Note: the PDK is modified. The flow below ran on ASAP7 with modified .lib files, in which the cells' delays, pin capacitances and power were randomly rescaled. The results are therefore not those of the original ASAP7. The other PDK files (.lef, .gds, wire RC) are unchanged.

[src/rtl/pythag_leg_solver.sv]
// Recovers the missing leg Y = sqrt(R*R - X*X) with a restoring, one-bit-per-cycle root.
// Optional build macro ROUND_HALF_EN rounds the root to nearest instead of truncating.
module pythag_leg_solver #(
  parameter int unsigned WIDTH = 8
) (
  input  logic             clk,
  input  logic             rst,
  input  logic [WIDTH-1:0] r_in,
  input  logic [WIDTH-1:0] x_in,
  input  logic             in_valid,
  output logic             in_ready,
  output logic [WIDTH-1:0] y_out,
  output logic             err_out,
  output logic             out_valid,
  input  logic             out_ready
);

  localparam int unsigned CntW = $clog2(WIDTH + 1);

  typedef enum logic [2:0] {StIdle, StSquare, StRoot, StRound, StDone} state_e;

  state_e               state_q;
  logic [WIDTH-1:0]     r_q, x_q, root_q, y_q;
  logic [2*WIDTH-1:0]   rad_q;
  logic [WIDTH+1:0]     rem_q;
  logic [CntW-1:0]      cnt_q;
  logic                 in_ready_q, out_valid_q, err_q;

  logic [2*WIDTH-1:0]   r_ext, x_ext, diff;
  logic [WIDTH+1:0]     rem_sh, trial, rem_nx;
  logic [WIDTH-1:0]     root_nx, root_rnd;

  always_comb begin
    r_ext  = (2*WIDTH)'(r_q);
    x_ext  = (2*WIDTH)'(x_q);
    diff   = r_ext * r_ext - x_ext * x_ext;
    // Remainder stays below 2^WIDTH before each shift, so no bits are lost here.
    rem_sh = {rem_q[WIDTH-1:0], rad_q[2*WIDTH-1 -: 2]};
    trial  = {root_q, 2'b01};
    if (rem_sh >= trial) begin
      rem_nx  = rem_sh - trial;
      root_nx = {root_q[WIDTH-2:0], 1'b1};
    end else begin
      rem_nx  = rem_sh;
      root_nx = {root_q[WIDTH-2:0], 1'b0};
    end
    // rem > root is equivalent to diff >= (root + 0.5)^2.
    root_rnd = root_q;
    if (rem_q > {2'b00, root_q} && root_q != {WIDTH{1'b1}}) begin
      root_rnd = root_q + 1'b1;
    end
  end

  always_ff @(posedge clk) begin
    if (rst) begin
      state_q     <= StIdle;
      r_q         <= '0;
      x_q         <= '0;
      root_q      <= '0;
      rad_q       <= '0;
      rem_q       <= '0;
      cnt_q       <= '0;
      y_q         <= '0;
      err_q       <= 1'b0;
      in_ready_q  <= 1'b1;
      out_valid_q <= 1'b0;
    end else begin
      unique case (state_q)
        StIdle: begin
          if (in_valid) begin
            r_q        <= r_in;
            x_q        <= x_in;
            in_ready_q <= 1'b0;
            state_q    <= StSquare;
          end
        end
        StSquare: begin
          if (x_q > r_q) begin
            err_q       <= 1'b1;
            y_q         <= '0;
            out_valid_q <= 1'b1;
            state_q     <= StDone;
          end else begin
            rad_q   <= diff;
            root_q  <= '0;
            rem_q   <= '0;
            cnt_q   <= CntW'(WIDTH - 1);
            state_q <= StRoot;
          end
        end
        StRoot: begin
          rad_q  <= rad_q << 2;
          rem_q  <= rem_nx;
          root_q <= root_nx;
          cnt_q  <= cnt_q - 1'b1;
          if (cnt_q == '0) begin
`ifdef ROUND_HALF_EN
            state_q     <= StRound;
`else
            y_q         <= root_nx;
            err_q       <= 1'b0;
            out_valid_q <= 1'b1;
            state_q     <= StDone;
`endif
          end
        end
        StRound: begin
          y_q         <= root_rnd;
          err_q       <= 1'b0;
          out_valid_q <= 1'b1;
          state_q     <= StDone;
        end
        StDone: begin
          if (out_ready) begin
            out_valid_q <= 1'b0;
            in_ready_q  <= 1'b1;
            state_q     <= StIdle;
          end
        end
        default: state_q <= StIdle;
      endcase
    end
  end

  assign in_ready  = in_ready_q;
  assign out_valid = out_valid_q;
  assign y_out     = y_q;
  assign err_out   = err_q;

endmodule

[config.mk]
export PLATFORM = asap7
export DESIGN_NAME = pythag_leg_solver
export DESIGN_NICKNAME = d
export VERILOG_FILES = /design/src/rtl/pythag_leg_solver.sv
export SDC_FILE = /design/constraint.sdc
export NUM_CORES = 1
export LEC_CHECK = 0
export BUFFER_PORTS_ARGS = -buffer_cell BUFx4_ASAP7_75t_R
export CAP_MARGIN = 20
export CELL_PAD_IN_SITES_DETAIL_PLACEMENT = 0
export CELL_PAD_IN_SITES_GLOBAL_PLACEMENT = 2
export CORE_MARGIN = 1.2
export CORE_UTILIZATION = 37
export CORNER = TC
export DETAILED_ROUTE_END_ITERATION = 6
export PLACE_DENSITY_LB_ADDON = 0.1
export SETUP_SLACK_MARGIN = 5.0
export SYNTH_ARGS = -nofsm -noshare
export SYNTH_HDL_FRONTEND = slang
export SYNTH_SLANG_ARGS = --single-unit
export TC_NLDM_LIB_FILES = /design/modified/asap7sc7p5t_AO_RVT_TT_nldm_211120.lib /design/modified/asap7sc7p5t_INVBUF_RVT_TT_nldm_220122.lib /design/modified/asap7sc7p5t_OA_RVT_TT_nldm_211120.lib /design/modified/asap7sc7p5t_SIMPLE_RVT_TT_nldm_211120.lib /design/modified/asap7sc7p5t_SEQ_RVT_TT_nldm_220123.lib
[constraint.sdc]
# times in ps, capacitances in fF
create_clock -name clk -period 900 [get_ports clk]
set_input_delay 45 -clock clk [delete_from_list [all_inputs] [get_ports clk]]
set_output_delay 45 -clock clk [all_outputs]
set_load 2 [all_outputs]
[asap7_excerpts/config.mk]
# Excerpt of asap7/config.mk
# The design's config.mk overrides what is set with ?=.
export DONT_USE_CELLS          = *x1p*_ASAP7* *xp*_ASAP7*
export DONT_USE_CELLS          += SDF* ICG*
export IO_PLACER_H             ?= M4
export IO_PLACER_V             ?= M5
export MIN_ROUTING_LAYER       ?= M2
export MIN_CLK_ROUTING_LAYER   ?= M4
export MAX_ROUTING_LAYER       ?= M7
[asap7_excerpts/tech.lef]
# Excerpt of asap7/lef/asap7_tech_1x_201209.lef
LAYER M1
  TYPE ROUTING ;
  DIRECTION VERTICAL ;
  PITCH 0.036 ;
  WIDTH 0.018 ;
END M1
LAYER M2
  TYPE ROUTING ;
  DIRECTION HORIZONTAL ;
  WIDTH 0.018 ;
  PITCH 0.045 0.036 ;
END M2
LAYER M3
  TYPE ROUTING ;
  DIRECTION VERTICAL ;
  PITCH 0.036 ;
  WIDTH 0.018 ;
END M3
LAYER M4
  TYPE ROUTING ;
  DIRECTION HORIZONTAL ;
  PITCH 0.048 ;
  WIDTH 0.024 ;
END M4
LAYER M5
  TYPE ROUTING ;
  DIRECTION VERTICAL ;
  PITCH 0.048 ;
  WIDTH 0.024 ;
END M5
LAYER M6
  TYPE ROUTING ;
  DIRECTION HORIZONTAL ;
  PITCH 0.064 ;
  WIDTH 0.032 ;
END M6
LAYER M7
  TYPE ROUTING ;
  DIRECTION VERTICAL ;
  PITCH 0.064 ;
  WIDTH 0.032 ;
  TYPE ROUTING ;
  DIRECTION VERTICAL ;
END M7
# Excerpt of asap7/lef/asap7sc7p5t_28_R_1x_220121a.lef
SITE asap7sc7p5t
  CLASS CORE ;
  SIZE 0.054 BY 0.270 ;
END asap7sc7p5t
[asap7_excerpts/setRC.tcl]
# Excerpt of asap7/setRC.tcl
# kohm/um and fF/um, for estimates until the routed wires are extracted.
set_layer_rc -layer M2 -resistance 4.62311E-02 -capacitance 1.84542E-01
set_layer_rc -layer M3 -resistance 3.63251E-02 -capacitance 1.53955E-01
set_layer_rc -layer M4 -resistance 2.03083E-02 -capacitance 1.89434E-01
set_layer_rc -layer M5 -resistance 1.93005E-02 -capacitance 1.71593E-01
set_layer_rc -layer M6 -resistance 1.18619E-02 -capacitance 1.76146E-01
set_layer_rc -layer M7 -resistance 1.25311E-02 -capacitance 1.47030E-01
set_wire_rc -signal -resistance 3.23151E-02 -capacitance 1.73323E-01
set_wire_rc -clock -resistance 5.13971E-02 -capacitance 1.44549E-01
[asap7_excerpts/modified/cells.lib]
/* modified .lib: these are not the original PDK's values */
/* An excerpt, not the whole library; the values are the modified ones that the flow read. It holds,
   for a selection of cell families, the type with the most total area after synthesis (run 1). It
   also covers part of the worst setup path after synthesis (run 1). Delay tables are given for some
   arcs of that path, cut to the rows and columns near its slews and loads. Of an arc's conditions,
   only those that set its delay on the path are kept. The other tables are samples, cut to their
   first index points. Units and nominal conditions, the same in each file, are given once. Other
   cells, attributes and tables are omitted. */
/* /design/modified/asap7sc7p5t_AO_RVT_TT_nldm_211120.lib (modified) */
library (asap7sc7p5t_AO_RVT_TT_nldm_211120) {
  delay_model : table_lookup;
  capacitive_load_unit (1,ff);
  leakage_power_unit : "1pW";
  time_unit : "1ps";
  voltage_unit : "1V";
  nom_voltage : 0.7;
  lu_table_template (delay_template_7x7_x1) {
    variable_1 : input_net_transition;
    variable_2 : total_output_net_capacitance;
  }
  cell (AO21x1_ASAP7_75t_R) {
    area : 0.08748;
    leakage_power () {
      value : 127.4;
    }
    pin (Y) {
      direction : output;
      function : "(A1 * A2) + (B)";
    }
    pin (A1) {
      direction : input;
      capacitance : 0.45038;
    }
    pin (A2) {
      direction : input;
      capacitance : 0.461716;
    }
    pin (B) {
      direction : input;
      capacitance : 0.462297;
    }
  }
  cell (AO221x1_ASAP7_75t_R) {
    area : 0.1458;
    pin (Y) {
      direction : output;
      function : "(A1 * A2) + (B1 * B2) + (C)";
      timing () {
        related_pin : "C";
        timing_sense : positive_unate;
        timing_type : combinational;
        when : "(A1 * !A2 * B1 * !B2)";
        cell_fall (delay_template_7x7_x1) {
          index_1 ("10, 20");
          index_2 ("0.72, 1.44");
          values ( \
            "22.0136, 24.6047", \
            "23.7828, 26.3858" \
          );
        }
      }
    }
    pin (A1) {
      direction : input;
      capacitance : 0.382247;
    }
    pin (A2) {
      direction : input;
      capacitance : 0.354461;
    }
    pin (B1) {
      direction : input;
      capacitance : 0.419447;
    }
    pin (B2) {
      direction : input;
      capacitance : 0.392813;
    }
    pin (C) {
      direction : input;
      capacitance : 0.390143;
    }
  }
}
/* /design/modified/asap7sc7p5t_INVBUF_RVT_TT_nldm_220122.lib (modified) */
library (asap7sc7p5t_INVBUF_RVT_TT_nldm_211120) {
  lu_table_template (delay_template_7x7_x1) {
    variable_1 : input_net_transition;
    variable_2 : total_output_net_capacitance;
  }
  cell (BUFx2_ASAP7_75t_R) {
    area : 0.0729;
    leakage_power () {
      value : 90.0412;
    }
    pin (Y) {
      direction : output;
      function : "A";
    }
    pin (A) {
      direction : input;
      capacitance : 0.438109;
    }
  }
  cell (BUFx3_ASAP7_75t_R) {
    area : 0.08748;
    pin (Y) {
      direction : output;
      function : "A";
      timing () {
        related_pin : "A";
        timing_sense : positive_unate;
        timing_type : combinational;
        cell_fall (delay_template_7x7_x1) {
          index_1 ("10, 20");
          index_2 ("2.88, 5.76");
          values ( \
            "27.1476, 32.1072", \
            "31.992, 36.9241" \
          );
        }
      }
    }
    pin (A) {
      direction : input;
      capacitance : 0.516264;
    }
  }
  cell (INVx1_ASAP7_75t_R) {
    area : 0.04374;
    leakage_power () {
      value : 34.788;
    }
    pin (Y) {
      direction : output;
      function : "!A";
      timing () {
        related_pin : "A";
        timing_sense : negative_unate;
        timing_type : combinational;
        cell_rise (delay_template_7x7_x1) {
          index_1 ("20, 40");
          index_2 ("0.72, 1.44, 2.88");
          values ( \
            "12.6366, 16.6428, 23.0694", \
            "17.102, 22.5615, 30.7773" \
          );
        }
      }
    }
    pin (A) {
      direction : input;
      capacitance : 0.557935;
    }
  }
}
/* /design/modified/asap7sc7p5t_OA_RVT_TT_nldm_211120.lib (modified) */
library (asap7sc7p5t_OA_RVT_TT_nldm_211120) {
  lu_table_template (delay_template_7x7_x1) {
    variable_1 : input_net_transition;
    variable_2 : total_output_net_capacitance;
  }
  cell (OA211x2_ASAP7_75t_R) {
    area : 0.11664;
    leakage_power () {
      value : 152.108;
    }
    pin (Y) {
      direction : output;
      function : "(A1 * B * C) + (A2 * B * C)";
    }
    pin (A1) {
      direction : input;
      capacitance : 0.385593;
    }
    pin (A2) {
      direction : input;
      capacitance : 0.408357;
    }
    pin (B) {
      direction : input;
      capacitance : 0.311111;
    }
    pin (C) {
      direction : input;
      capacitance : 0.319519;
    }
  }
  cell (OAI22x1_ASAP7_75t_R) {
    area : 0.1458;
    pin (Y) {
      direction : output;
      function : "(!A1 * !A2) + (!B1 * !B2)";
      timing () {
        related_pin : "B1";
        timing_sense : negative_unate;
        timing_type : combinational;
        when : "(A1 * A2 * !B2)";
        cell_rise (delay_template_7x7_x1) {
          index_1 ("5, 10");
          index_2 ("0.72, 1.44");
          values ( \
            "16.0497, 19.796", \
            "17.8168, 21.5729" \
          );
        }
      }
    }
    pin (A1) {
      direction : input;
      capacitance : 0.845513;
    }
    pin (A2) {
      direction : input;
      capacitance : 0.954478;
    }
    pin (B1) {
      direction : input;
      capacitance : 0.773211;
    }
    pin (B2) {
      direction : input;
      capacitance : 0.886214;
    }
  }
}
/* /design/modified/asap7sc7p5t_SIMPLE_RVT_TT_nldm_211120.lib (modified) */
library (asap7sc7p5t_SIMPLE_RVT_TT_nldm_211120) {
  lu_table_template (delay_template_7x7_x1) {
    variable_1 : input_net_transition;
    variable_2 : total_output_net_capacitance;
  }
  power_lut_template (power_template_7x7_x1) {
    variable_1 : input_transition_time;
    variable_2 : total_output_net_capacitance;
  }
  cell (AND2x2_ASAP7_75t_R) {
    area : 0.08748;
    leakage_power () {
      value : 161.769;
    }
    pin (Y) {
      direction : output;
      function : "(A * B)";
      timing () {
        related_pin : "A";
        timing_sense : positive_unate;
        timing_type : combinational;
        cell_rise (delay_template_7x7_x1) {
          index_1 ("5, 10, 20");
          index_2 ("1.44, 2.88");
          values ( \
            "15.8935, 18.8242", \
            "16.8842, 19.8061", \
            "18.7724, 21.6893" \
          );
        }
      }
    }
    pin (A) {
      direction : input;
      capacitance : 0.386661;
    }
    pin (B) {
      direction : input;
      capacitance : 0.421058;
    }
  }
  cell (FAx1_ASAP7_75t_R) {
    area : 0.20412;
    leakage_power () {
      value : 152.776;
    }
    pin (CON) {
      direction : output;
      function : "(!A * !B) + (!A * !CI) + (!B * !CI)";
      timing () {
        related_pin : "A";
        timing_sense : negative_unate;
        timing_type : combinational;
        when : "(B * !CI)";
        cell_rise (delay_template_7x7_x1) {
          index_1 ("10, 20, 40, 80");
          index_2 ("0.72, 1.44");
          values ( \
            "23.7839, 30.2858", \
            "27.0563, 33.55", \
            "32.9003, 39.6533", \
            "41.3277, 49.526" \
          );
        }
      }
      internal_power () {
        related_pin : "CI";
        when : "(!A * B)";
        rise_power (power_template_7x7_x1) {
          index_1 ("5, 10");
          index_2 ("0.72, 1.44, 2.88");
          values ( \
            "0.238045, 0.238969, 0.239845", \
            "0.236361, 0.237175, 0.238251" \
          );
        }
      }
    }
    pin (SN) {
      direction : output;
      function : "(A * B * !CI) + (A * !B * CI) + (!A * B * CI) + (!A * !B * !CI)";
    }
    pin (A) {
      direction : input;
      capacitance : 1.97312;
    }
    pin (B) {
      direction : input;
      capacitance : 2.15645;
    }
    pin (CI) {
      direction : input;
      capacitance : 1.61402;
    }
  }
  cell (NAND2x1_ASAP7_75t_R) {
    area : 0.08748;
    leakage_power () {
      value : 103.096;
    }
    pin (Y) {
      direction : output;
      function : "(!A) + (!B)";
      timing () {
        related_pin : "A";
        timing_sense : negative_unate;
        timing_type : combinational;
        cell_rise (delay_template_7x7_x1) {
          index_1 ("5, 10, 20");
          index_2 ("0.72, 1.44");
          values ( \
            "7.99037, 10.2728", \
            "9.31123, 11.6686", \
            "12.128, 14.441" \
          );
        }
      }
    }
    pin (A) {
      direction : input;
      capacitance : 0.910968;
    }
    pin (B) {
      direction : input;
      capacitance : 0.911105;
    }
  }
  cell (NOR2x1_ASAP7_75t_R) {
    area : 0.08748;
    leakage_power () {
      value : 77.139;
    }
    pin (Y) {
      direction : output;
      function : "(!A * !B)";
      timing () {
        related_pin : "A";
        timing_sense : negative_unate;
        timing_type : combinational;
        cell_rise (delay_template_7x7_x1) {
          index_1 ("5, 10");
          index_2 ("0.72, 1.44");
          values ( \
            "7.21701, 9.39869", \
            "8.38622, 10.5851" \
          );
        }
      }
    }
    pin (A) {
      direction : input;
      capacitance : 1.13154;
    }
    pin (B) {
      direction : input;
      capacitance : 1.14941;
    }
  }
  cell (OR2x2_ASAP7_75t_R) {
    area : 0.08748;
    leakage_power () {
      value : 121.651;
    }
    pin (Y) {
      direction : output;
      function : "(A) + (B)";
      timing () {
        related_pin : "B";
        timing_sense : positive_unate;
        timing_type : combinational;
        cell_fall (delay_template_7x7_x1) {
          index_1 ("20, 40, 80");
          index_2 ("1.44, 2.88, 5.76");
          values ( \
            "19.6716, 22.1372, 26.2406", \
            "23.9516, 26.4542, 30.5785", \
            "29.9916, 32.6059, 36.8605" \
          );
        }
      }
    }
    pin (A) {
      direction : input;
      capacitance : 0.567523;
    }
    pin (B) {
      direction : input;
      capacitance : 0.583256;
    }
  }
  cell (XNOR2x2_ASAP7_75t_R) {
    area : 0.16038;
    leakage_power () {
      value : 215.249;
    }
    pin (Y) {
      direction : output;
      function : "(A * B) + (!A * !B)";
      timing () {
        related_pin : "A";
        timing_sense : negative_unate;
        timing_type : combinational;
        when : "!B";
        cell_fall (delay_template_7x7_x1) {
          index_1 ("10, 20");
          index_2 ("1.44, 2.88");
          values ( \
            "34.0158, 37.5015", \
            "36.9976, 40.4687" \
          );
        }
      }
      internal_power () {
        related_pin : "B";
        when : "!A";
        rise_power (power_template_7x7_x1) {
          index_1 ("5, 10");
          index_2 ("1.44, 2.88");
          values ( \
            "0.80799, 0.820923", \
            "0.801458, 0.813854" \
          );
        }
      }
    }
    pin (A) {
      direction : input;
      capacitance : 0.992108;
    }
    pin (B) {
      direction : input;
      capacitance : 0.959155;
    }
  }
}
/* /design/modified/asap7sc7p5t_SEQ_RVT_TT_nldm_220123.lib (modified) */
library (asap7sc7p5t_SEQ_RVT_TT_nldm_220123) {
  lu_table_template (delay_template_7x7) {
    variable_1 : input_net_transition;
    variable_2 : total_output_net_capacitance;
  }
  power_lut_template (passive_power_template_7x1) {
    variable_1 : input_transition_time;
  }
  cell (DFFHQNx1_ASAP7_75t_R) {
    area : 0.2916;
    leakage_power () {
      value : 163.113;
    }
    pin (QN) {
      direction : output;
      function : "IQN";
      timing () {
        related_pin : "CLK";
        timing_sense : non_unate;
        timing_type : rising_edge;
        cell_fall (delay_template_7x7) {
          index_1 ("5, 10");
          index_2 ("0.72, 1.44");
          values ( \
            "41.3108, 46.0725", \
            "42.8931, 47.6535" \
          );
        }
      }
    }
    pin (CLK) {
      direction : input;
      capacitance : 0.50322;
      internal_power () {
        when : "(!D * !QN)";
        fall_power (passive_power_template_7x1) {
          index_1 ("5, 10");
          values ( \
            "0.591052, 0.587517" \
          );
        }
      }
    }
    pin (D) {
      direction : input;
      capacitance : 0.592351;
    }
    ff (IQN,IQNN) {
      clocked_on : "CLK";
      next_state : "!D";
    }
  }
}
# results with the modified .lib
Use of the excerpt's cells after synthesis (run 1):

Cells by type
* DFFHQNx1: number 68, total area 19.829 µm²
* FAx1: number 66, total area 13.472 µm²
* XNOR2x2: number 61, total area 9.783 µm²
* INVx1: number 160, total area 6.998 µm²
* BUFx2: number 78, total area 5.686 µm²
* NOR2x1: number 61, total area 5.336 µm²
* NAND2x1: number 46, total area 4.024 µm²
* OA211x2: number 34, total area 3.966 µm²
* AND2x2: number 32, total area 2.799 µm²
* OR2x2: number 30, total area 2.624 µm²
* AO21x1: number 29, total area 2.537 µm²
* AO221x1: number 9, total area 1.312 µm²
* BUFx3: number 12, total area 1.050 µm²
* OAI22x1: number 7, total area 1.021 µm²
* other types (30): number 220, total area 26.754 µm²
* all cells: number 913, total area 107.192 µm²

Worst setup path after synthesis (run 1), arc by arc:

No wires, ideal clock.

* path kind: register to register
* launch clock arrival: 0.0 ps

Arcs
* DFFHQNx1: arc CLK to QN, transitions rise to fall, input slew 0.0 ps, fanout 1, load 0.52 fF, cell delay 38.4 ps
* BUFx3: arc A to Y, transitions fall to fall, input slew 15.5 ps, fanout 7, load 4.93 fF, cell delay 33.3 ps
* BUFx2: arc A to Y, transitions fall to fall, input slew 20.8 ps, fanout 10, load 6.05 fF, cell delay 43.3 ps
* OR2x2: arc B to Y, transitions fall to fall, input slew 32.6 ps, fanout 1, load 0.44 fF, cell delay 20.6 ps
* BUFx2: arc A to Y, transitions fall to fall, input slew 6.1 ps, fanout 3, load 3.53 fF, cell delay 30.5 ps
* FAx1: arc A to CON, transitions fall to rise, input slew 21.7 ps, fanout 1, load 0.56 fF, cell delay 26.1 ps
* FAx1: arc CON to SN, transitions rise to fall, input slew 37.1 ps, fanout 1, load 0.56 fF, cell delay 18.8 ps
* INVx1: arc A to Y, transitions fall to rise, input slew 28.0 ps, fanout 1, load 2.16 fF, cell delay 22.6 ps
* FAx1: arc B to SN, transitions rise to rise, input slew 27.8 ps, fanout 1, load 2.16 fF, cell delay 74.5 ps
* FAx1: arc B to SN, transitions rise to fall, input slew 85.1 ps, fanout 1, load 2.16 fF, cell delay 100.3 ps
* FAx1: arc B to CON, transitions fall to rise, input slew 66.2 ps, fanout 1, load 0.56 fF, cell delay 40.6 ps
* FAx1: arc CON to SN, transitions rise to fall, input slew 50.0 ps, fanout 1, load 0.56 fF, cell delay 20.9 ps
* INVx1: arc A to Y, transitions fall to rise, input slew 33.8 ps, fanout 1, load 2.16 fF, cell delay 24.6 ps
* FAx1: arc B to SN, transitions rise to fall, input slew 29.5 ps, fanout 1, load 0.56 fF, cell delay 46.3 ps
* INVx1: arc A to Y, transitions fall to rise, input slew 28.4 ps, fanout 1, load 2.16 fF, cell delay 22.7 ps
* FAx1: arc B to SN, transitions rise to fall, input slew 27.9 ps, fanout 3, load 3.43 fF, cell delay 107.0 ps
* MAJx2: arc B to Y, transitions fall to fall, input slew 82.6 ps, fanout 1, load 1.03 fF, cell delay 54.8 ps
* MAJx2: arc C to Y, transitions fall to fall, input slew 14.1 ps, fanout 2, load 2.03 fF, cell delay 35.4 ps
* MAJx2: arc C to Y, transitions fall to fall, input slew 17.7 ps, fanout 1, load 1.03 fF, cell delay 33.8 ps
* MAJx2: arc C to Y, transitions fall to fall, input slew 14.0 ps, fanout 2, load 1.38 fF, cell delay 33.6 ps
* AO221x1: arc C to Y, transitions fall to fall, input slew 15.4 ps, fanout 1, load 0.88 fF, cell delay 23.5 ps
* NAND2x1: arc A to Y, transitions fall to rise, input slew 9.7 ps, fanout 1, load 0.99 fF, cell delay 10.1 ps
* XNOR2x2: arc A to Y, transitions rise to fall, input slew 12.1 ps, fanout 1, load 0.77 fF, cell delay 33.0 ps
* OAI22x1: arc B1 to Y, transitions fall to rise, input slew 9.4 ps, fanout 1, load 0.59 fF, cell delay 16.9 ps

* data arrival time: 911.5 ps
* required time: 882.5 ps
* slack: -28.9 ps

# results with the modified .lib
==> results of run 1 <==
-- flip-flops by register name, summed over array words and instances, names as in the netlist --
name,count
rad_q,16
rem_q,10
r_q,8
root_q,8
x_q,8
y_out,8
cnt_q,4
state_q,3
err_out,1
in_ready,1
out_valid,1
-- cell type report --
| class | instances | area share (%) |
|---|---|---|
| Multi-Input combinational cell | 586 | 64.1 |
| Sequential cell | 68 | 17.6 |
| Timing Repair Buffer | 78 | 6.78 |
| Inverter | 163 | 6.42 |
| Tap cell | 124 | 3.20 |
| Clock buffer | 10 | 1.20 |
| Clock inverter | 6 | 0.749 |
-- cell usage in the layout (no fill, tap or decap), drive strengths merged, types with 4 or more instances in the layout --
master	netlist	layout
OA22	15	15
AO21	29	29
OR3	28	28
OR2	30	30
OAI21	4	4
AOI21	11	11
AND2	34	34
AOI211	5	5
OA211	34	34
INV	163	168
AOI22	10	10
XOR2	14	14
OR4	4	4
AND3	20	20
AO32	7	7
AO22	9	9
AO221	9	9
XNOR2	65	65
FA	66	66
AND4	6	6
BUF	96	88
DFFHQN	68	68
NAND2	49	49
MAJ	22	22
OAI22	7	7
OA21	36	36
NOR2	61	61
-- stage by stage --
step                      worst slack, ps  hold slack, ps  setup TNS [ps]
after global routing                -28.6            1.77            -104
after detailed placement            -12.8            45.1           -26.0
final                                16.1            9.84               0
after floorplan                      5.67            42.5               0
after CTS                           0.603            5.13               0
after global placement              -1.73            43.8           -1.73
-- critical path, cell delays in order, from the launching register on --
cell,delay [ps]
DFFHQNx2,71
OR2x2,24
INVx3,10
FAx1,75
FAx1,98
FAx1,90
FAx1,60
INVx1,25
FAx1,46
INVx1,22
FAx1,77
BUFx3,37
MAJx2,37
MAJx2,34
MAJx2,37
MAJx2,38
OAI22x1,25
XNOR2x2,38
OAI22x1,18
-- routing by layer --
metal | up-vias | track usage (%) | routed length (um)
M1 | 2743 | - | -
M2 | 4245 | 19.6 | 1080
M3 | 290 | 13.5 | 1040
M4 | 21 | 1.11 | 126
M5 | 0 | 1.37 | 28
M6 | 0 | 0 | 0
M7 | - | 0 | 0
-- timing repair --
item                                   in CTS  in global routing
setup buffers                              17                  5
setup endpoints to repair                   4                  6
hold buffers                                1                  0
gates resized for setup                     8                  0
gates cloned                                0                  0
pin swaps                                  27                 10
endpoints found under the hold margin       1                  0
-- cell families after synthesis --
group           Yosys count  share of synthesized area [%]
simple gates            237                           20.0
fa+ha+maj                88                           15.3
buf+inv                 259                           14.0
xor+xnor                 79                           11.9
compound gates          182                           20.4
flops                    68                           18.5
-- worst min-delay path by stage --
stage / startpoint / endpoint / slack [ps] / cells past startpoint
final: x_in[3] / x_q[3]$_SDFFE_PP0P_ / 10 / 2
after global routing: x_in[0] / x_q[0]$_SDFFE_PP0P_ / 2 / 2
after CTS: x_in[3] / x_q[3]$_SDFFE_PP0P_ / 5 / 2
after detailed placement: out_valid$_SDFFE_PP0P_ / out_valid$_SDFFE_PP0P_ / 45 / 1
after global placement: out_valid$_SDFFE_PP0P_ / out_valid$_SDFFE_PP0P_ / 44 / 1
after floorplan: out_valid$_SDFFE_PP0P_ / out_valid$_SDFFE_PP0P_ / 43 / 1
==> results by stage, run 1 <==
Worst hold path:
- The worst hold path class is input pin to register.

STA:
- For the final database, setup skew stands at 7.61 ps.
- Subtracting the final worst setup slack from the clock period gives 884 ps.
- The worst max-slew margin expressed relative to the limit is 43.3%.
- The setup violation total in the final timing report is 0.
- The number of failing hold endpoints at the final stage was 0.
- The count of pins over their slew limit was 0.
- The highest achievable clock rate is 1130 MHz.
- Setup repair after global routing could not meet its margin everywhere.
- The post-route fraction of the period consumed by the critical path is 98.2%.
- At the pin with the least slew margin, the transition time is 181 ps.

Global route:
- Entering global routing, the biggest net connects 42 pins.
- The total overflow left after global routing is 0.
- The wire length of the first global-routing pass is 3600 um.
- The global-route usage over all layers is 7.33%.
- The via count of the first global-routing pass is 6836.

Logic synthesis:
- The cell taking the most area after synthesis is DFFHQNx1.
- The instance count of the mapped netlist is 913.
- Counting flops with an async set or reset pin after synthesis yields a share of 0%.
- Counting flops and latches in the post-synthesis netlist gives 68.
- The top cell type by area accounts for 18.5% of the synthesized area.
- The number of nets in the synthesized netlist is 999.
- For this run, the leading register cell type out of synthesis is DFFHQNx1.
- In the post-synthesis netlist, the cell with the most instances is INVx1.
- Sorting the synthesized cells by area gives the leading types as DFFHQNx1, FAx1, XNOR2x2.
- The share of the Yosys chip area taken by registers is 18.5%.
- The summed instance area of the synthesized netlist is 107 um^2.
- For this run, the number of Yosys warnings is 1.
- The mean instance size in the synthesized netlist is 0.117 um^2.
- The synthesized netlist contains 44 unique library cells.
- The commonest cells after synthesis are INVx1, BUFx2, DFFHQNx1, FAx1.

Floorplan:
- The I/O pin total is 31.
- The full die area is 377 um^2.
- The core region is 284 um^2.
- The die boundary height is 19.4 um.
- Measured along the x axis, the die boundary spans 19.4 um.
- The initial core utilization is 37.8%.
- The initialized floorplan defines 62 standard-cell rows.

Placement:
- The placed cell count is 996.
- The placed wire-length estimate after detailed placement is 1720 um.
- The count of buffers added on input and output ports is 30.
- After detailed placement, the total cell area comes to 109 um^2.
- At the end of routability-driven placement, the weighted congestion stood at 0.572.

Drt:
- The detailed router's first-iteration violation count is 182.
- Once detail routing completed, the nets flagged for antenna violations numbered 0.
- For this block, the routed nets add up to 2280 um of wire.
- The number of iterations in the first detailed-routing pass is 4.
- The number of vias per cell is 7.05.
- After detailed routing, the number of remaining DRC violations is 0.
- The routed length per placed instance is 2.20 um.
- The total number of vias is 7299.

Worst setup path:
- At the worst endpoint, the arrival time is 953 ps.
- In this run the critical register-to-register path is launched from x_q[5]$_SDFFE_PP0P_.
- The last element of the critical path is rad_q[15]$_SDFFE_PP0P_.
- Counting cells, the worst reg-to-reg path comes to 18.
- The biggest fanout along the worst timing path is 6.
- The kind of launch point of the worst setup path is a register.
- The endpoint of the worst register-to-register path is rad_q[15]$_SDFFE_PP0P_.
- The endpoint type of the worst setup path is a register.
- STA puts the critical path data required time at 969 ps.
- The worst setup path is of the register to register kind.
- Tracing the worst setup path back leads to its startpoint at x_q[5]$_SDFFE_PP0P_.
- The setup slack on the worst flop-to-flop path is 16 ps.

Layout:
- Compared with the post-synthesis result, the final layout area differs by 5.37%.
- The post-layout net count is 992.
- The diode insertion count for antenna repair is 0.
- The combined flip-flop and latch cell area is 19.9 um^2.
- The end-of-flow core utilization is 39.8%.
- The share of final-layout standard cells stronger than drive strength 1 is 39.3%.
- After the flow finishes, the layout carries non-filler instances totaling 1035.
- The multi-input combinational cells in the finished layout cover a total of 72.4 um^2.
- The post-route cell area is 113 um^2.
- The layout has 1461 filler cells.

Clocking:
- The clock latency reported for the late side of the worst-skew pair is 88 ps.
- The clock sink count is 68.
- The clock passes through at most 2 buffers.
- After clock tree synthesis, the clock-pin slew on the worst setup and hold paths is 39 ps.
- The total CTS buffers is 9.
- The H-tree was split into 3 levels.
- TritonCTS built the clock tree.
- The cell sitting at the root of the clock tree is a BUFx4.

Status:
- The run finished with clean final reports.

Run:
- The max-capacitance violation count is 0.
Power of run 1 is not shown: default switching activity piles up to over one toggle a cycle in this logic, so the estimate is an artifact.
==> run 2: changes to the inputs <==
- REMOVE_ABC_BUFFERS: not set -> 1
- SETUP_SLACK_MARGIN: 5.0 -> not set
# results with the modified .lib
==> results by stage, run 2 (same netlist as run 1, synthesis figures left out) <==
Drt:
- The number of iterations in the first detailed-routing pass is 3 (-1).
- The antenna violation net count after detailed routing is 0 (unchanged).
- The detailed router's first-iteration violation count came to 216 (+19%).
- The total number of vias is 7041 (-3.5%).
- The routed length per placed instance was 2.17 um (-1.4%).
- The DRC violations left is 0 (unchanged).
- The number of vias per cell came to 6.86 (-2.7%).
- The wire length reported by the detailed router is 2220 um (-2.3%).

STA:
- The worst max-slew margin expressed relative to the limit is 31.8% (-12 points).
- The shortest clock period the worst path allows after layout came to 880 ps (-3.46 ps).
- The highest achievable clock rate is 1140 MHz (+0.39%).
- The setup violation total in the final timing report is 0 (unchanged).
- Setup repair after global routing could not meet its margin everywhere.
- The slack of the critical path is 19.6 ps (+3.46 ps).
- The post-route fraction of the period consumed by the critical path was 97.8% (-0.38 points).
- The worst hold slack is 11.1 ps (+1.30 ps).
- The worst clock skew on the final layout is 6.67 ps (-0.946 ps).
- The count of pins over their slew limit came to 0 (unchanged).
- The transition time at the pin with the least slew margin was 218 ps (+36.9 ps).
- The number of failing hold endpoints at the final stage is 0 (unchanged).

Worst hold path:
- The worst hold path class is input pin to register.

Worst setup path:
- The endpoint of the worst register-to-register path is rad_q[14]$_SDFFE_PP0P_.
- The cell count of the worst reg-to-reg path is 22 (+4).
- The arrival time of the worst setup path was 950 ps (-3 ps).
- The biggest fanout along the worst timing path was 4 (-2).
- The delay of the slowest cell on the worst path is 93 ps (-5 ps).
- Among the stages of the critical path, the cell type that occurs most often is FAx1.
- The number of cells on the critical path is 22 (+4).
- The critical path is of the register to register type.
- The last element of the critical path is rad_q[14]$_SDFFE_PP0P_.
- The worst setup path is captured at a register.
- The endpoint required time on the critical path is 970 ps (about the same).
- In this run the worst setup path begins at x_q[5]$_SDFFE_PP0P_.
- The setup slack on the worst flop-to-flop path is 20 ps (+3 ps).
- The startpoint identified for the worst register-to-register timing path is x_q[5]$_SDFFE_PP0P_.
- The count of buffer and inverter cells on the critical path was 5 (+1).
- The slowest stage of the critical path belongs to the cell FAx1.
- The worst setup path is launched from a register.
- The signal on the critical path passes through BUFx3 > NOR2x1 > XNOR2x2 > FAx1 > FAx1 > FAx1 > INVx1 > FAx1 > INVx1 > FAx1 > INVx1 > FAx1 > INVx1 > FAx1 > MAJx2 > MAJx2 > MAJx2 > MAJx2 > AO221x1 > NAND2x1 > XNOR2x2 > OAI22x1.
- Broken down by cell family, the worst path's largest delay share belongs to adder cells.

Placement:
- The placed instance area came to 108 um^2 (-0.16%).
- The number of buffers added on ports came to 30 (unchanged).
- The worst slack after detailed placement is -27.5 ps (-14.6 ps).
- The routability-driven placement congestion ratio was 0.566 (-1.1%).
- The placed wire-length estimate after detailed placement is 1740 um (+1.3%).

Floorplan:
- The initial core utilization is 37.8% (unchanged).
- The horizontal extent of the die came to 19.4 um (unchanged).
- The standard-cell row count was 62 (unchanged).
- The die boundary height is 19.4 um (unchanged).
- The I/O pin total came to 31 (unchanged).
- The core outline area came to 284 um^2 (unchanged).
- The full die area is 377 um^2 (unchanged).

Layout:
- The area occupied by multi-input gates is 72.4 um^2 (unchanged).
- The diode insertion count for antenna repair is 0 (unchanged).
- The largest registers in the layout are rad_q: 16 flops, rem_q: 10 flops.
- The share of final-layout standard cells stronger than drive strength 1 is 38.8% (-0.49 points).
- The largest register by flop count is rad_q.
- The end-of-flow core utilization was 39.2% (-0.54 points).
- The post-layout net count is 983 (-0.91%).
- The combined flip-flop and latch cell area is 19.9 um^2 (about the same).
- The post-route cell area came to 111 um^2 (-1.4%).
- The library cells used most frequently in the layout, excluding fill and tap cells, are INVx1, FAx1, DFFHQNx1.
- The fill cell total of the finished layout is 1478 (+1.2%).
- The leading cell type in the layout, fill and taps excluded is INVx1.
- The area growth from synthesis to layout is 3.93%.
- The flip-flop count of the largest register, all copies and words added came to 16 (unchanged).

Clocking:
- TritonCTS built the clock tree.
- The clock-pin slew of the registers on the worst-case setup and hold paths is 36 ps (-4 ps).
- The clock sink count is 68 (unchanged).
- The total CTS buffers was 9 (unchanged).
- In this run the clock root is driven by a BUFx4.
- The number of buffers on the longest clock path is 2 (unchanged).
- The number of levels in the clock H-tree is 3 (unchanged).
- The clock latency reported for the late side of the worst-skew pair is 88 ps (about the same).

Global route:
- The pin count of the biggest net entering global routing is 36 (-14%).
- The aggregate global routing overflow was 0 (unchanged).
- The via count of the first global-routing pass is 6793 (-0.63%).
- The global-route usage over all layers is 7.15% (-0.18 points).
- The wire length of the first global-routing pass is 3510 um (-2.3%).

Status:
- The flow ran to the end, and the final reports show no timing, DRC or antenna violations.

Run:
- The max-capacitance violation count is 0 (unchanged).
run 2: area by class of cell:
type,instances,area share (%)
Clock buffer,10,1.01
Clock inverter,6,0.497
Inverter,163,6.49
Multi-Input combinational cell,586,65.0
Sequential cell,68,17.8
Tap cell,124,3.25
Timing Repair Buffer,69,5.95
run 2: worst min-delay path by stage:
stage | from | to | slack (ps) | cells past startpoint
4_1_cts | x_in[5] | x_q[5]$_SDFFE_PP0P_ | 9 | 2
3_5_place_dp | out_valid$_SDFFE_PP0P_ | out_valid$_SDFFE_PP0P_ | 45 | 1
3_3_place_gp | out_valid$_SDFFE_PP0P_ | out_valid$_SDFFE_PP0P_ | 44 | 1
5_1_grt | x_in[5] | x_q[5]$_SDFFE_PP0P_ | 5 | 2
6_report | x_in[5] | x_q[5]$_SDFFE_PP0P_ | 11 | 2
2_1_floorplan | rst | root_q[2]$_SDFFE_PP0P_ | 39 | 1
run 2: metal layers:
| metal | vias to the layer above | wire length (um) | GRT usage [%] |
|---|---|---|---|
| M2 | 4072 | 921 | 16.5 |
| M3 | 215 | 1170 | 15.4 |
| M4 | 31 | 107 | 1.21 |
| M1 | 2723 | - | - |
| M7 | - | 0 | 0 |
| M5 | 0 | 26 | 1.26 |
| M6 | 0 | 0 | 0 |
run 2: per-stage QoR:
step / setup TNS [ps] / std cells
after detailed placement: -102 / 996
after CTS: 0 / 1019
after global placement: -57.5 / 996
final: 0 / 1026
after floorplan: -12.0 / 817
after global routing: -78.0 / 1026
run 2: what timing repair did:
action,in CTS,in global routing
setup endpoints to repair,4,4
hold endpoints to repair,1,0
hold buffers,1,0
gates cloned,0,0
setup buffers,6,7
gates resized for setup,0,7
pin swaps,11,7
run 2: worst reg2reg max path: cells and delay by family, from the launching register on:
| kind | cells | stage delay (ps) |
|---|---|---|
| adders and majority gates | 11 | 542 |
| buffers and inverters | 5 | 127 |
| xor gates and xnor gates | 2 | 72 |
| DFF | 1 | 60 |
| AOI/OAI and AO/OA | 2 | 42 |
| and+or+nand+nor | 2 | 20 |
Power of run 2 is left out for the same reason.
